<file path="src/rtl/io_po_cko_cfg_mem_if.sv">
// rtl/io_po_cko_cfg_mem_if.sv - serial config chain and live config bus for the po_cko pad tile
interface io_po_cko_cfg_mem_if #(
    parameter int MEM_WIDTH = 8
);
    logic                 ccff_head;
    logic                 shift_en;
    logic                 update_en;
    logic                 readback_en;
    logic                 ccff_tail;
    logic [MEM_WIDTH-1:0] mem_out;
    logic [MEM_WIDTH-1:0] mem_outb;
    logic                 cfg_valid;
    logic                 length_err;
    logic                 parity_err;

    modport master (
        output ccff_head,
        output shift_en,
        output update_en,
        output readback_en,
        input  ccff_tail,
        input  mem_out,
        input  mem_outb,
        input  cfg_valid,
        input  length_err,
        input  parity_err
    );

    modport slave (
        input  ccff_head,
        input  shift_en,
        input  update_en,
        input  readback_en,
        output ccff_tail,
        output mem_out,
        output mem_outb,
        output cfg_valid,
        output length_err,
        output parity_err
    );
endinterface

</file>
<file path="src/rtl/io_po_cko_cfg_mem.sv">
// rtl/io_po_cko_cfg_mem.sv - parity-checked config shift chain with shadowed live outputs for po_cko
module io_po_cko_cfg_mem #(
    parameter int MEM_WIDTH = 8,
    parameter int CNT_W     = 4
) (
    input  logic                     prog_clk,
    input  logic                     prog_reset_n,
    io_po_cko_cfg_mem_if.slave       cfg
);

    typedef enum logic [1:0] {
        IDLE     = 2'd0,
        SHIFTING = 2'd1,
        ARMED    = 2'd2,
        OVERRUN  = 2'd3
    } state_t;

    localparam logic [CNT_W-1:0] FRAME_LEN = CNT_W'(MEM_WIDTH + 1);
    localparam logic [CNT_W-1:0] CNT_MAX   = '1;

    // sreg[MEM_WIDTH] is the parity field and also the chain tail
    logic [MEM_WIDTH:0]   sreg,         sreg_nxt;
    logic [MEM_WIDTH-1:0] shadow,       shadow_nxt;
    logic [MEM_WIDTH-1:0] shadow_b;
    logic [CNT_W-1:0]     cnt,          cnt_nxt;
    state_t               state,        state_nxt;
    logic                 cfg_valid_q,  cfg_valid_nxt;
    logic                 length_err_q, length_err_nxt;
    logic                 parity_err_q, parity_err_nxt;
    logic                 parity_ok;

    assign parity_ok = (sreg[MEM_WIDTH] == ^sreg[MEM_WIDTH-1:0]);

    always_ff @(posedge prog_clk or negedge prog_reset_n) begin
        if (!prog_reset_n) begin
            sreg         <= '0;
            shadow       <= '0;
            shadow_b     <= '1;
            cnt          <= '0;
            state        <= IDLE;
            cfg_valid_q  <= 1'b0;
            length_err_q <= 1'b0;
            parity_err_q <= 1'b0;
        end else begin
            sreg         <= sreg_nxt;
            shadow       <= shadow_nxt;
            shadow_b     <= ~shadow_nxt;
            cnt          <= cnt_nxt;
            state        <= state_nxt;
            cfg_valid_q  <= cfg_valid_nxt;
            length_err_q <= length_err_nxt;
            parity_err_q <= parity_err_nxt;
        end
    end

    // Commands are mutually exclusive by priority: update, then readback, then shift.
    always_comb begin
        sreg_nxt       = sreg;
        shadow_nxt     = shadow;
        cnt_nxt        = cnt;
        cfg_valid_nxt  = cfg_valid_q;
        length_err_nxt = length_err_q;
        parity_err_nxt = parity_err_q;

        if (cfg.update_en) begin
            cnt_nxt = '0;
            if (state == ARMED && parity_ok) begin
                shadow_nxt     = sreg[MEM_WIDTH-1:0];
                cfg_valid_nxt  = 1'b1;
                length_err_nxt = 1'b0;
                parity_err_nxt = 1'b0;
            end else if (state != ARMED) begin
                length_err_nxt = 1'b1;
            end else begin
                parity_err_nxt = 1'b1;
            end
        end else if (cfg.readback_en) begin
            sreg_nxt = {^shadow, shadow};
            cnt_nxt  = '0;
        end else if (cfg.shift_en) begin
            sreg_nxt = {sreg[MEM_WIDTH-1:0], cfg.ccff_head};
            cnt_nxt  = (cnt == CNT_MAX) ? cnt : cnt + 1'b1;
        end
    end

    // State tracks the bit count so ARMED is a single registered decode at update time.
    always_comb begin
        state_nxt = state;
        if (cnt_nxt == '0) begin
            state_nxt = IDLE;
        end else if (cnt_nxt < FRAME_LEN) begin
            state_nxt = SHIFTING;
        end else if (cnt_nxt == FRAME_LEN) begin
            state_nxt = ARMED;
        end else begin
            state_nxt = OVERRUN;
        end
    end

    assign cfg.ccff_tail  = sreg[MEM_WIDTH];
    assign cfg.mem_out    = shadow;
    assign cfg.mem_outb   = shadow_b;
    assign cfg.cfg_valid  = cfg_valid_q;
    assign cfg.length_err = length_err_q;
    assign cfg.parity_err = parity_err_q;

endmodule
</file>
<file path="src/flat_wrapper.sv">
// flat-port wrapper written by rule: the top's interface ports become plain ports
module io_po_cko_cfg_mem_flat 
#(
    parameter int MEM_WIDTH = 8,
    parameter int CNT_W     = 4
)
  (prog_clk, prog_reset_n, cfg_ccff_head, cfg_shift_en, cfg_update_en, cfg_readback_en, cfg_ccff_tail, cfg_mem_out, cfg_mem_outb, cfg_cfg_valid, cfg_length_err, cfg_parity_err);
  io_po_cko_cfg_mem_if #(.MEM_WIDTH(MEM_WIDTH)) cfg_i ();
  input  logic prog_clk;
  input  logic prog_reset_n;
  input wire logic [$bits(cfg_i.ccff_head)-1:0] cfg_ccff_head;
  input wire logic [$bits(cfg_i.shift_en)-1:0] cfg_shift_en;
  input wire logic [$bits(cfg_i.update_en)-1:0] cfg_update_en;
  input wire logic [$bits(cfg_i.readback_en)-1:0] cfg_readback_en;
  output wire logic [$bits(cfg_i.ccff_tail)-1:0] cfg_ccff_tail;
  output wire logic [$bits(cfg_i.mem_out)-1:0] cfg_mem_out;
  output wire logic [$bits(cfg_i.mem_outb)-1:0] cfg_mem_outb;
  output wire logic [$bits(cfg_i.cfg_valid)-1:0] cfg_cfg_valid;
  output wire logic [$bits(cfg_i.length_err)-1:0] cfg_length_err;
  output wire logic [$bits(cfg_i.parity_err)-1:0] cfg_parity_err;
  assign cfg_i.ccff_head = cfg_ccff_head;
  assign cfg_i.shift_en = cfg_shift_en;
  assign cfg_i.update_en = cfg_update_en;
  assign cfg_i.readback_en = cfg_readback_en;
  assign cfg_ccff_tail = cfg_i.ccff_tail;
  assign cfg_mem_out = cfg_i.mem_out;
  assign cfg_mem_outb = cfg_i.mem_outb;
  assign cfg_cfg_valid = cfg_i.cfg_valid;
  assign cfg_length_err = cfg_i.length_err;
  assign cfg_parity_err = cfg_i.parity_err;
  io_po_cko_cfg_mem #(.MEM_WIDTH(MEM_WIDTH), .CNT_W(CNT_W)) u_core (.prog_clk(prog_clk), .prog_reset_n(prog_reset_n), .cfg(cfg_i));
endmodule
</file>
<file path="config.mk">
export PLATFORM = asap7
export DESIGN_NAME = io_po_cko_cfg_mem_flat
export DESIGN_NICKNAME = d
export VERILOG_FILES = /design/src/rtl/io_po_cko_cfg_mem_if.sv /design/src/rtl/io_po_cko_cfg_mem.sv /design/src/flat_wrapper.sv
export SDC_FILE = /design/constraint.sdc
export NUM_CORES = 1
export LEC_CHECK = 0
export BUFFER_PORTS_ARGS = -buffer_cell BUFx4_ASAP7_75t_R
export CAP_MARGIN = 15
export CORE_UTILIZATION = 40
export CORNER = BC
export CTS_BUF_LIST = BUFx4_ASAP7_75t_R
export DETAILED_ROUTE_END_ITERATION = 10
export GPL_ROUTABILITY_DRIVEN = 0
export PLACE_DENSITY = 0.63
export SYNTH_ARGS = -nofsm -noshare
export SYNTH_HDL_FRONTEND = slang
export SYNTH_SLANG_ARGS = --single-unit
</file>
<file path="constraint.sdc">
# times in ps, capacitances in fF
create_clock -name prog_clk -period 240 [get_ports prog_clk]
set_input_delay 72 -clock prog_clk [delete_from_list [all_inputs] [get_ports prog_clk]]
set_output_delay 72 -clock prog_clk [all_outputs]
set_load 5 [all_outputs]
</file>
==> results of run 1 <==
==> power by group <==
part	switching (W)	internal, W
logic	0.0000938	0.0000942
clock network	0.0000766	0.0000552
registers	0.0000196	0.000180
==> state kept, by name, summed over array words and instances (netlist names) <==
name	count
u_core.sreg	9
u_core.cfg.mem_out	8
u_core.cfg.mem_outb	8
u_core.cnt	4
u_core.state	2
u_core.cfg.cfg_valid	1
u_core.cfg.length_err	1
u_core.cfg.parity_err	1
==> routing by layer <==
layer  GRT usage [%]  wire (µm)  vias to the layer above
M7                 0          0                        -
M6                 0          0                        0
M5              1.94         12                        0
M4              2.15         32                       18
M3              9.97        193                       68
M2              12.7        170                      939
M1                 -          -                      639
==> worst max path at each step <==
| stage | from | endpoint | slack (ps) |
|---|---|---|---|
| after floorplan | u_core.sreg[0]$_DFFE_PN0P_ | u_core.cfg.parity_err$_DFFE_PN0P_ | 25 |
| after global placement | u_core.sreg[0]$_DFFE_PN0P_ | u_core.cfg.mem_outb[3]$_DFF_PN1_ | 27 |
| after detailed placement | u_core.sreg[0]$_DFFE_PN0P_ | u_core.cfg.mem_outb[3]$_DFF_PN1_ | 27 |
| after CTS | u_core.sreg[0]$_DFFE_PN0P_ | u_core.cfg.mem_outb[3]$_DFF_PN1_ | 25 |
| after global routing | u_core.sreg[0]$_DFFE_PN0P_ | u_core.cfg.mem_outb[3]$_DFF_PN1_ | 20 |
| final | u_core.sreg[0]$_DFFE_PN0P_ | u_core.cfg.mem_outb[3]$_DFF_PN1_ | 25 |
==> cells in the mapped netlist (4+ instances only) <==
cell	number
AND2x2_ASAP7_75t_R	6
NAND2x1_ASAP7_75t_R	12
AOI21x1_ASAP7_75t_R	9
OR3x1_ASAP7_75t_R	4
NOR2x1_ASAP7_75t_R	4
AND3x1_ASAP7_75t_R	13
INVx1_ASAP7_75t_R	33
BUFx2_ASAP7_75t_R	7
XNOR2x1_ASAP7_75t_R	4
OA21x2_ASAP7_75t_R	11
DFFASRHQNx1_ASAP7_75t_R	34
XNOR2x2_ASAP7_75t_R	12
AO21x1_ASAP7_75t_R	17
==> worst register-to-register path, stage delays in order, from the launching register on <==
cell and delay, ps:
DFFASRHQNx1_ASAP7_75t_R 55, XNOR2x1_ASAP7_75t_R 24, XNOR2x1_ASAP7_75t_R 21, XNOR2x1_ASAP7_75t_R 18
XNOR2x2_ASAP7_75t_R 30, NAND2x2_ASAP7_75t_R 29, AO21x2_ASAP7_75t_R 25
==> logic make-up (layout without fill, tap and decap cells) <==
logic type      count (synthesis)  after routing  synth area share (%)
flops                          34             34                  49.5
simple gates                   43             43                  14.8
xor+xnor                       16             16                  10.1
buf+inv                        41             69                  8.51
compound gates                 43             43                  17.0
other cells                     1             34                 0.168
==> area by class of cell <==
cell class / count / area (µm²) / area share (%)
Clock buffer: 5 / 0.510 / 1.60
Clock inverter: 3 / 0.204 / 0.639
Inverter: 33 / 1.44 / 4.52
Multi-Input combinational cell: 102 / 10.9 / 34.1
Sequential cell: 34 / 12.9 / 40.3
Tap cell: 58 / 1.69 / 5.29
Tie cell: 34 / 1.49 / 4.66
Timing Repair Buffer: 28 / 2.81 / 8.81
==> through the flow <==
stage | total power [W] | setup WS, ps | util [%] | instances
after floorplan | 0.000347 | 24.5 | - | 211
after global placement | 0.000392 | 26.7 | 49.9 | 289
after detailed placement | 0.000393 | 26.7 | 49.9 | 289
after CTS | 0.000522 | 24.5 | 51.0 | 297
after global routing | 0.000537 | 20.1 | 51.0 | 297
final | 0.000519 | 25.3 | 51.0 | 297
==> cell usage in the layout (no fill, tap or decap) <==
cell / n
AND2x2_ASAP7_75t_R: 6
AND3x1_ASAP7_75t_R: 13
AND4x1_ASAP7_75t_R: 1
AO21x1_ASAP7_75t_R: 17
AO21x2_ASAP7_75t_R: 1
AO22x1_ASAP7_75t_R: 1
AOI211x1_ASAP7_75t_R: 1
AOI21x1_ASAP7_75t_R: 9
BUFx3_ASAP7_75t_R: 3
BUFx4_ASAP7_75t_R: 30
DFFASRHQNx1_ASAP7_75t_R: 34
INVx1_ASAP7_75t_R: 33
INVx2_ASAP7_75t_R: 2
INVx4_ASAP7_75t_R: 1
NAND2x1_ASAP7_75t_R: 12
NAND2x2_ASAP7_75t_R: 1
NOR2x1_ASAP7_75t_R: 4
OA21x2_ASAP7_75t_R: 11
OAI21x1_ASAP7_75t_R: 3
OR3x1_ASAP7_75t_R: 4
OR4x1_ASAP7_75t_R: 2
TIEHIx1_ASAP7_75t_R: 34
XNOR2x1_ASAP7_75t_R: 4
XNOR2x2_ASAP7_75t_R: 12
==> load_flow_metrics.sql, run 1 <==
INSERT INTO impl_metrics (metric_group, metric, value, unit) VALUES
('cells_and_area', 'num-nets-final', '244', ''),
('detailed_routing', 'drt-initial-drc-count', '32', ''),
('floorplanning', 'io_pins', '26', ''),
('critical_path', 'path_delay_family', 'XOR/XNOR gates', ''),
('clock_tree', 'hold_buffers', '0', ''),
('cells_and_area', 'final_layout_size_suffix_gt1_share', '28.0', '%'),
('timing', 'final_max_slew_viol_count', '0', ''),
('run_status', 'run_status', 'finished, final reports clean', ''),
('critical_path', 'reg2regPathDepth', '6', ''),
('cells_and_area', 'synthToLayoutAreaGrowth', '22.6', '%'),
('floorplanning', 'floorplan.rows', '29', ''),
('min_path', 'class_of_the_tightest_hold_or_removal_check', 'primary input to asynchronous set/reset pin', ''),
('synthesis', 'synth-seq-cells', '34', ''),
('placed_design', 'placed_area', '31.2', 'µm²'),
('clock_tree', 'worst_skew_pair.late_latency', '42', 'ps'),
('critical_path', 'critPathMostFrequentCell', 'XNOR2x1_ASAP7_75t_R', ''),
('synthesis', 'synth_seq_area_share', '49.5', '%'),
('critical_path', 'critical_path_cell_list', 'XNOR2x1 > XNOR2x1 > XNOR2x1 > XNOR2x2 > NAND2x2 > AO21x2', ''),
('timing', 'fmax', '4.66', 'GHz'),
('detailed_routing', 'drt_via_density', '5.60', ''),
('synthesis', 'yosys.cell_types.count', '22', ''),
('floorplanning', 'start_util', '41.6', '%'),
('timing', 'finalHoldWorstSlack', '39.3', 'ps'),
('detailed_routing', 'routed-via-count', '1664', ''),
('clock_tree', 'cts_buffers', '5', ''),
('detailed_routing', 'antenna_violating_nets_post_route', '0', ''),
('clock_tree', 'cts_tree', 'done', ''),
('timing', 'timing_hold_violations_final', '0', ''),
('critical_path', 'r2r-start', 'u_core.sreg[0]$_DFFE_PN0P_', ''),
('critical_path', 'path_class', 'register to register', ''),
('cells_and_area', 'filler_instances', '343', ''),
('clock_tree', 'cts.sinks', '34', ''),
('critical_path', 'cp_max_fo', '18', ''),
('clock_tree', 'cts_post_setup_buffers_inserted', '0', ''),
('timing', 'worst_pin_slew', '81.3', 'ps'),
('critical_path', 'max_stage_delay', '55', 'ps'),
('grt', 'grt.total_usage', '5.44', '%'),
('critical_path', 'path_depth', '6', ''),
('critical_path', 'crit_path_start_kind', 'register', ''),
('timing', 'grt_setup_unrepaired', 'no', ''),
('synthesis', 'synth_top_cells_by_area', 'DFFASRHQNx1_ASAP7_75t_R (49%), XNOR2x2_ASAP7_75t_R (7.4%), AO21x1_ASAP7_75t_R (5.7%)', ''),
('synthesis', 'synth_flop_cell', 'DFFASRHQNx1_ASAP7_75t_R', ''),
('critical_path', 'regToRegEndpoint', 'u_core.cfg.mem_outb[3]$_DFF_PN1_', ''),
('synthesis', 'synth_top_area_share', '49.5', '%'),
('detailed_routing', 'drtPass1Iterations', '2', ''),
('timing', 'final_min_period_over_clock_period', '89.4', '%'),
('detailed_routing', 'drt_drc_violations_left', '0', ''),
('run', 'timing.max_cap.violations', '0', ''),
('detailed_routing', 'totalWireLength', '409', 'µm'),
('grt', 'maximum_number_of_pins_on_one_net_before_global_route_repair', '35', ''),
('clock_tree', 'cts.root.buffer_cell', 'BUFx4_ASAP7_75t_R', ''),
('clock_tree', 'post_cts_resized', '0', ''),
('synthesis', 'yosysWarningCount', '1', ''),
('floorplanning', 'die_x', '10.1', 'µm'),
('grt', 'grt_pass1_wl', '706', 'µm'),
('synthesis', 'mappedNetlistArea', '26.1', 'µm²'),
('critical_path', 'worstSetupEndpointType', 'register', ''),
('synthesis', 'synth-async-reset-ratio', '100', '%'),
('clock_tree', 'cts.htree.levels', '2', ''),
('synthesis', 'post_synth.cell_area_avg', '0.146', 'µm²'),
('floorplanning', 'die-height', '10.1', 'µm'),
('grt', 'grt_remaining_overflow', '0', ''),
('cells_and_area', 'layout.cell_area.non_filler', '31.9', 'µm²'),
('cells_and_area', 'count_of_inserted_antenna_diode_cells', '0', ''),
('power', 'p_per_area', '16300', 'nW/µm²'),
('power', 'static-leakage-power', '18.0', 'nW'),
('timing', 'finalSetupViolations', '0', ''),
('critical_path', 'critical_path_buf_inv_count', '0', ''),
('clock_tree', 'cts-root-to-sink-buffers', '2', ''),
('timing', 'clock_skew', '3.03', 'ps'),
('placed_design', 'port_buffers', '25', '');
(Power assumes the default switching activity.)
==> run 2: changes to the inputs <==
- clock period: 240 -> 207 ps (I/O delays scaled with it)
==> load_flow_metrics.sql, run 2 (synthesis gave the netlist of run 1 again) <==
INSERT INTO impl_metrics (metric_group, metric, value, unit) VALUES
('critical_path', 'regToRegEndpoint', 'u_core.cfg.mem_outb[2]$_DFF_PN1_', ''),
('critical_path', 'max_stage_delay', '48', 'ps'),
('timing', 'final_max_slew_viol_count', '0', ''),
('cells_and_area', 'largest_register_ffs', '9', ''),
('critical_path', 'arrival', '229', 'ps'),
('floorplanning', 'core', '62.6', 'µm²'),
('timing', 'timing.final.ws_setup', '5.13', 'ps'),
('critical_path', 'critical_path_buf_inv_count', '1', ''),
('cells_and_area', 'registers.top_by_ff_count', 'u_core.sreg', ''),
('timing', 'period_minus_slack', '202', 'ps'),
('critical_path', 'worstSetupEndpointType', 'register', ''),
('critical_path', 'cp_data_required_time', '234', 'ps'),
('detailed_routing', 'drt_drc_violations_left', '0', ''),
('clock_tree', 'cts.htree.levels', '2', ''),
('critical_path', 'crit_path_start_kind', 'register', ''),
('floorplanning', 'start_util', '41.6', '%'),
('detailed_routing', 'routed-via-count', '1641', ''),
('placed_design', 'count_of_placed_standard_cells_including_taps', '305', ''),
('timing', 'fmax', '4.95', 'GHz'),
('power', 'static-leakage-power', '19.5', 'nW'),
('floorplanning', 'io_pins', '26', ''),
('cells_and_area', 'filler_instances', '362', ''),
('clock_tree', 'cts-root-to-sink-buffers', '2', ''),
('power', 'switchingPower', '0.000216', 'W'),
('clock_tree', 'hold_buffers', '0', ''),
('timing', 'final_min_period_over_clock_period', '97.5', '%'),
('detailed_routing', 'm4RoutedLength', '39', 'µm'),
('power', 'combinationalPowerShare', '38.9', '%'),
('timing', 'worst_pin_slew', '91.3', 'ps'),
('min_path', 'class_of_the_tightest_hold_or_removal_check', 'primary input to asynchronous set/reset pin', ''),
('cells_and_area', 'synthToLayoutAreaGrowth', '28.0', '%'),
('run_status', 'run_status', 'finished, final reports clean', ''),
('grt', 'grt_pass1_wl', '709', 'µm'),
('power', 'p_per_area', '18500', 'nW/µm²'),
('floorplanning', 'fp.dieArea', '101', 'µm²'),
('critical_path', 'critical_path_cell_list', 'XNOR2x1 > XNOR2x1 > XNOR2x1 > XNOR2x2 > BUFx3 > AND3x1 > AO21x1', ''),
('clock_tree', 'cts.root.buffer_cell', 'BUFx4_ASAP7_75t_R', ''),
('detailed_routing', 'detailroute.wirelength.m3', '202', 'µm'),
('timing', 'grt_setup_unrepaired', 'no', ''),
('critical_path', 'path_delay_family', 'XOR/XNOR gates', ''),
('detailed_routing', 'drtPass1Iterations', '2', ''),
('power', 'seq_power_share', '36.0', '%'),
('timing', 'finalSetupViolations', '0', ''),
('grt', 'maximum_number_of_pins_on_one_net_before_global_route_repair', '35', ''),
('grt', 'grt_remaining_overflow', '0', ''),
('power', 'sw_frac_of_total', '35.0', '%'),
('detailed_routing', 'detail_route.wirelength.m2', '168', 'µm'),
('cells_and_area', 'final_core_util', '53.3', '%'),
('grt', 'grt.total_usage', '5.55', '%'),
('critical_path', 'r2r-start', 'u_core.sreg[8]$_DFFE_PN0P_', ''),
('cells_and_area', 'layout.cells.most_common_list', 'DFFASRHQNx1_ASAP7_75t_R (34), TIEHIx1_ASAP7_75t_R (34), INVx1_ASAP7_75t_R (33), BUFx4_ASAP7_75t_R (31), BUFx3_ASAP7_75t_R (19)', ''),
('detailed_routing', 'totalWireLength', '424', 'µm'),
('cells_and_area', 'num-nets-final', '260', ''),
('clock_tree', 'cts_buffers', '5', ''),
('detailed_routing', 'antenna_violating_nets_post_route', '0', ''),
('floorplanning', 'die_x', '10.1', 'µm'),
('critical_path', 'cp_max_fo', '9', ''),
('cells_and_area', 'final_layout_size_suffix_gt1_share', '32.5', '%'),
('power', 'cellInternalPower', '0.000401', 'W'),
('power', 'share_of_total_power_in_the_clock_network', '25.1', '%'),
('clock_tree', 'cts_tree', 'done', ''),
('critical_path', 'reg2regPathDepth', '7', ''),
('detailed_routing', 'avgRoutedWirePerCell', '1.35', 'µm'),
('critical_path', 'library_cell_contributing_the_largest_single_delay_on_the_critical_path', 'DFFASRHQNx1_ASAP7_75t_R', ''),
('critical_path', 'path_class', 'register to register', ''),
('detailed_routing', 'drt_via_density', '5.24', ''),
('run', 'timing.max_cap.violations', '0', ''),
('placed_design', 'preCtsSetupSlack', '8.09', 'ps'),
('power', 'power.ir.vdd_worst', '5.52', 'mV'),
('placed_design', 'port_buffers', '25', ''),
('clock_tree', 'clk_pin_slew', '16', 'ps'),
('critical_path', 'critPathMostFrequentCell', 'XNOR2x1_ASAP7_75t_R', ''),
('cells_and_area', 'stdcell_count', '313', ''),
('critical_path', 'regToRegSetupSlack', '5', 'ps'),
('placed_design', 'dpl.hpwl', '332', 'µm'),
('floorplanning', 'floorplan.rows', '29', ''),
('clock_tree', 'cts_post_setup_buffers_inserted', '0', ''),
('clock_tree', 'post_cts_resized', '0', ''),
('cells_and_area', 'count_of_inserted_antenna_diode_cells', '0', ''),
('timing', 'clock_skew', '2.22', 'ps'),
('floorplanning', 'die-height', '10.1', 'µm'),
('timing', 'timing_hold_violations_final', '0', ''),
('timing', 'slew-limit-headroom', '71.5', '%'),
('critical_path', 'path_depth', '7', ''),
('clock_tree', 'cts.sinks', '34', ''),
('grt', 'grt_pass1_vias', '1543', ''),
('clock_tree', 'worst_skew_pair.late_latency', '41', 'ps'),
('detailed_routing', 'drt-initial-drc-count', '20', '');
## run 2: layout make-up
cell class	count	area, µm²	share of cell area, %
tie	34	1.49	4.46
timing repair buffer	44	4.21	12.6
sequential	34	12.9	38.6
tap	58	1.69	5.07
clock inverter	2	0.117	0.350
clock buffer	6	0.612	1.84
multi-input combinational	102	10.9	32.7
inverter	33	1.44	4.33
## run 2: per-layer routing
metal / share of wire [%] / track usage, % / vias to the layer above
M6: 0 / 0 / 0
M1: - / - / 671
M4: 9.2 / 2.47 / 17
M5: 3.3 / 1.86 / 0
M7: 0 / 0 / -
M3: 48 / 10.5 / 61
M2: 40 / 12.4 / 892
## run 2: worst max-delay path by stage
| stage | slack [ps] | endpoint | start |
|---|---|---|---|
| 2_1_floorplan | -7 | u_core.cfg.parity_err$_DFFE_PN0P_ | u_core.sreg[7]$_DFFE_PN0P_ |
| 3_3_place_gp | 9 | u_core.cfg.mem_outb[2]$_DFF_PN1_ | u_core.sreg[6]$_DFFE_PN0P_ |
| 3_5_place_dp | 8 | u_core.cfg.mem_outb[5]$_DFF_PN1_ | u_core.sreg[8]$_DFFE_PN0P_ |
| 4_1_cts | 6 | u_core.cfg.mem_outb[5]$_DFF_PN1_ | u_core.sreg[8]$_DFFE_PN0P_ |
| 5_1_grt | 0.4 | u_core.cfg.mem_outb[5]$_DFF_PN1_ | u_core.sreg[8]$_DFFE_PN0P_ |
| 6_report | 5 | u_core.cfg.mem_outb[2]$_DFF_PN1_ | u_core.sreg[8]$_DFFE_PN0P_ |
## run 2: worst reg2reg max path: cells and delay by family, from the launching register on
family	cells	stage delay, ps
and+or+nand+nor	1	24
DFF	1	48
AOI/OAI and AO/OA	1	14
buffers and inverters	1	19
xor gates and xnor gates	4	83
## run 2: power by group through the flow
stage	combinational (W)	sequential [W]	clock, W
after CTS	0.000241	0.000223	0.000157
after detailed placement	0.000240	0.000228	0
after floorplan	0.000170	0.000232	0
final	0.000240	0.000222	0.000155
after global placement	0.000239	0.000227	0
after global routing	0.000249	0.000224	0.000165
## run 2: per-stage QoR
stage | hold WS [ps] | setup TNS [ps] | area [µm²] | total power [W]
after floorplan | 36.3 | -13.1 | 27.5 | 0.000402
after global placement | 46.4 | 0 | 32.6 | 0.000467
after detailed placement | 47.0 | 0 | 32.6 | 0.000468
after CTS | 32.7 | 0 | 33.4 | 0.000621
after global routing | 32.3 | 0 | 33.4 | 0.000638
final | 26.0 | 0 | 33.4 | 0.000618
==> run 3: changes to the inputs <==
- CELL_PAD_IN_SITES_DETAIL_PLACEMENT: unset -> 2
- CELL_PAD_IN_SITES_GLOBAL_PLACEMENT: unset -> 2
- GPL_TIMING_DRIVEN: unset -> 0
- PLACE_DENSITY: 0.63 -> 0.85
==> load_flow_metrics.sql, run 3 (synthesis gave the netlist of run 1 again) <==
INSERT INTO impl_metrics (metric_group, metric, value, unit) VALUES
('critical_path', 'crit_path_start_kind', 'register', ''),
('critical_path', 'cp_max_fo', '4', ''),
('critical_path', 'reg2regPathDepth', '7', ''),
('placed_design', 'dpl.hpwl', '394', 'µm'),
('detailed_routing', 'routed-via-count', '1692', ''),
('critical_path', 'setup.worst_path.start', 'u_core.sreg[8]$_DFFE_PN0P_', ''),
('cells_and_area', 'largest_register_ffs', '9', ''),
('detailed_routing', 'drt_via_density', '5.53', ''),
('cells_and_area', 'area_of_combinational_cells_with_multiple_inputs', '10.9', 'µm²'),
('power', 'share_of_total_power_in_the_clock_network', '26.0', '%'),
('power', 'seq_power_share', '35.9', '%'),
('power', 'power.ir.vdd_worst', '4.75', 'mV'),
('floorplanning', 'fp.dieArea', '101', 'µm²'),
('timing', 'clock_skew', '2.62', 'ps'),
('timing', 'period_minus_slack', '202', 'ps'),
('timing', 'final_max_slew_viol_count', '0', ''),
('clock_tree', 'cts.sinks', '34', ''),
('critical_path', 'arrival', '229', 'ps'),
('detailed_routing', 'detail_route.wirelength.m2', '213', 'µm'),
('power', 'cellInternalPower', '0.000416', 'W'),
('timing', 'timing_hold_violations_final', '0', ''),
('power', 'p_per_area', '19400', 'nW/µm²'),
('floorplanning', 'die-height', '10.1', 'µm'),
('timing', 'slew-limit-headroom', '76.1', '%'),
('cells_and_area', 'num-nets-final', '253', ''),
('cells_and_area', 'layout.cell_area.non_filler', '32.9', 'µm²'),
('timing', 'worst_pin_slew', '76.5', 'ps'),
('placed_design', 'placed_area', '31.5', 'µm²'),
('detailed_routing', 'antenna_violating_nets_post_route', '0', ''),
('floorplanning', 'start_util', '41.6', '%'),
('placed_design', 'port_buffers', '23', ''),
('detailed_routing', 'detailroute.wirelength.m3', '263', 'µm'),
('critical_path', 'r2r-start', 'u_core.sreg[8]$_DFFE_PN0P_', ''),
('cells_and_area', 'synthToLayoutAreaGrowth', '26.3', '%'),
('cells_and_area', 'registers.top_by_ff_count', 'u_core.sreg', ''),
('clock_tree', 'cts.root.buffer_cell', 'BUFx4_ASAP7_75t_R', ''),
('run_status', 'run_status', 'finished, final reports clean', ''),
('grt', 'grt_pass1_wl', '864', 'µm'),
('run', 'timing.max_cap.violations', '0', ''),
('power', 'combinationalPowerShare', '38.1', '%'),
('critical_path', 'regToRegSetupSlack', '5', 'ps'),
('power', 'switchingPower', '0.000223', 'W'),
('timing', 'final_min_period_over_clock_period', '97.5', '%'),
('clock_tree', 'worst_skew_pair.late_latency', '41', 'ps'),
('critical_path', 'worstSetupEndpointType', 'register', ''),
('detailed_routing', 'drtPass1Iterations', '3', ''),
('grt', 'grt_pass1_vias', '1742', ''),
('cells_and_area', 'count_of_inserted_antenna_diode_cells', '0', ''),
('critical_path', 'path_class', 'register to register', ''),
('cells_and_area', 'filler_instances', '453', ''),
('clock_tree', 'cts_buffers', '5', ''),
('clock_tree', 'hold_buffers', '0', ''),
('grt', 'grt_remaining_overflow', '0', ''),
('critical_path', 'endpoint', 'u_core.cfg.mem_outb[4]$_DFF_PN1_', ''),
('grt', 'maximum_number_of_pins_on_one_net_before_global_route_repair', '35', ''),
('floorplanning', 'core', '62.6', 'µm²'),
('power', 'static-leakage-power', '19.4', 'nW'),
('critical_path', 'cp_data_required_time', '234', 'ps'),
('cells_and_area', 'final_layout_size_suffix_gt1_share', '30.6', '%'),
('detailed_routing', 'avgRoutedWirePerCell', '1.68', 'µm'),
('detailed_routing', 'totalWireLength', '513', 'µm'),
('cells_and_area', 'layout.cells.most_common_list', 'DFFASRHQNx1_ASAP7_75t_R (34), TIEHIx1_ASAP7_75t_R (34), INVx1_ASAP7_75t_R (33), BUFx4_ASAP7_75t_R (30), AO21x1_ASAP7_75t_R (17)', ''),
('cells_and_area', 'layout.area.seq', '12.9', 'µm²'),
('timing', 'fmax', '4.95', 'GHz'),
('detailed_routing', 'm4RoutedLength', '26', 'µm'),
('grt', 'grt.total_usage', '6.79', '%'),
('power', 'sw_frac_of_total', '34.8', '%'),
('timing', 'finalSetupViolations', '0', ''),
('clock_tree', 'clk_pin_slew', '17', 'ps'),
('min_path', 'class_of_the_tightest_hold_or_removal_check', 'primary input to asynchronous set/reset pin', ''),
('timing', 'timing.final.ws_setup', '5.14', 'ps'),
('clock_tree', 'cts.htree.levels', '2', ''),
('placed_design', 'preCtsSetupSlack', '-20.9', 'ps'),
('detailed_routing', 'drt_drc_violations_left', '0', ''),
('clock_tree', 'cts-root-to-sink-buffers', '2', ''),
('detailed_routing', 'drt-initial-drc-count', '33', ''),
('floorplanning', 'io_pins', '26', ''),
('floorplanning', 'die_x', '10.1', 'µm'),
('clock_tree', 'cts_tree', 'done', ''),
('timing', 'grt_setup_unrepaired', 'no', ''),
('critical_path', 'regToRegEndpoint', 'u_core.cfg.mem_outb[4]$_DFF_PN1_', ''),
('floorplanning', 'floorplan.rows', '29', '');
==> run 3: changes by cell type in the layout (fill, tap and decap cells not counted) <==
| cell | change |
|---|---|
| INVx2_ASAP7_75t_R | -2 |
| BUFx3_ASAP7_75t_R | -14 |
| BUFx2_ASAP7_75t_R | +7 |
| BUFx4_ASAP7_75t_R | -1 |
| BUFx12f_ASAP7_75t_R | +1 |
| BUFx6f_ASAP7_75t_R | +1 |
| INVx3_ASAP7_75t_R | +1 |
==> run 3: worst min-delay path by stage <==
| stage | startpoint | to | depth (start not counted) |
|---|---|---|---|
| after floorplan | prog_reset_n | u_core.cfg.mem_outb[0]$_DFF_PN1_ | 0 |
| after global placement | u_core.sreg[2]$_DFFE_PN0P_ | u_core.sreg[2]$_DFFE_PN0P_ | 1 |
| after detailed placement | u_core.sreg[2]$_DFFE_PN0P_ | u_core.sreg[2]$_DFFE_PN0P_ | 1 |
| after CTS | prog_reset_n | u_core.sreg[8]$_DFFE_PN0P_ | 1 |
| after global routing | prog_reset_n | u_core.cfg.mem_out[6]$_DFF_PN0_ | 1 |
| final | prog_reset_n | u_core.cfg.mem_out[6]$_DFF_PN0_ | 1 |
==> run 3: final cells by class <==
| type | count | area share (%) |
|---|---|---|
| inverters | 33 | 4.39 |
| clock buffers | 7 | 2.17 |
| multi-input cells | 102 | 33.1 |
| repair buffers | 29 | 8.91 |
| plain buffers | 8 | 2.35 |
| flip-flops and latches | 34 | 39.2 |
| clock inverters | 1 | 0.222 |
| well taps | 58 | 5.14 |
| tie cells | 34 | 4.52 |
==> run 3: worst max-delay path, cell delays in order (launching register included) <==
cell and delay [ps]:
DFFASRHQNx1_ASAP7_75t_R 48, XNOR2x1_ASAP7_75t_R 22, XNOR2x1_ASAP7_75t_R 19, XNOR2x1_ASAP7_75t_R 18
XNOR2x2_ASAP7_75t_R 26, BUFx3_ASAP7_75t_R 17, AND3x1_ASAP7_75t_R 23, AO21x1_ASAP7_75t_R 14
==> run 3: power groups by stage <==
stage          Clock [W]  Combinational (W)  Sequential (W)
2_1_floorplan          0           0.000170        0.000232
3_3_place_gp           0           0.000204        0.000236
3_5_place_dp           0           0.000207        0.000237
4_1_cts         0.000168           0.000244        0.000229
5_1_grt         0.000176           0.000254        0.000231
6_report        0.000166           0.000244        0.000229
==> run 3: timing repair <==
item                       4_1_cts  5_1_grt
gates resized for setup          0        0
setup buffers                    6        0
setup endpoints to repair       18        0
==> run 3: through the flow <==
step / instances / utilization (%) / power [W] / hold slack, ps / TNS (ps)
after floorplan: 211 / - / 0.000402 / 36.3 / -13.1
after global placement: 292 / 50.4 / 0.000440 / 45.7 / -156
after detailed placement: 292 / 50.4 / 0.000443 / 46.1 / -159
after CTS: 306 / 52.6 / 0.000642 / 32.6 / 0
after global routing: 306 / 52.6 / 0.000661 / 27.6 / 0
final: 306 / 52.6 / 0.000639 / 27.9 / 0
==> run 3: routing by layer <==
metal / GRT usage (%) / vias up / part of all wire [%]
M7: 0 / - / 0
M6: 0 / 0 / 0
M5: 1.69 / 0 / 1.9
M4: 1.78 / 14 / 5.1
M3: 13.9 / 71 / 51
M2: 15.6 / 949 / 42
M1: - / 658 / -
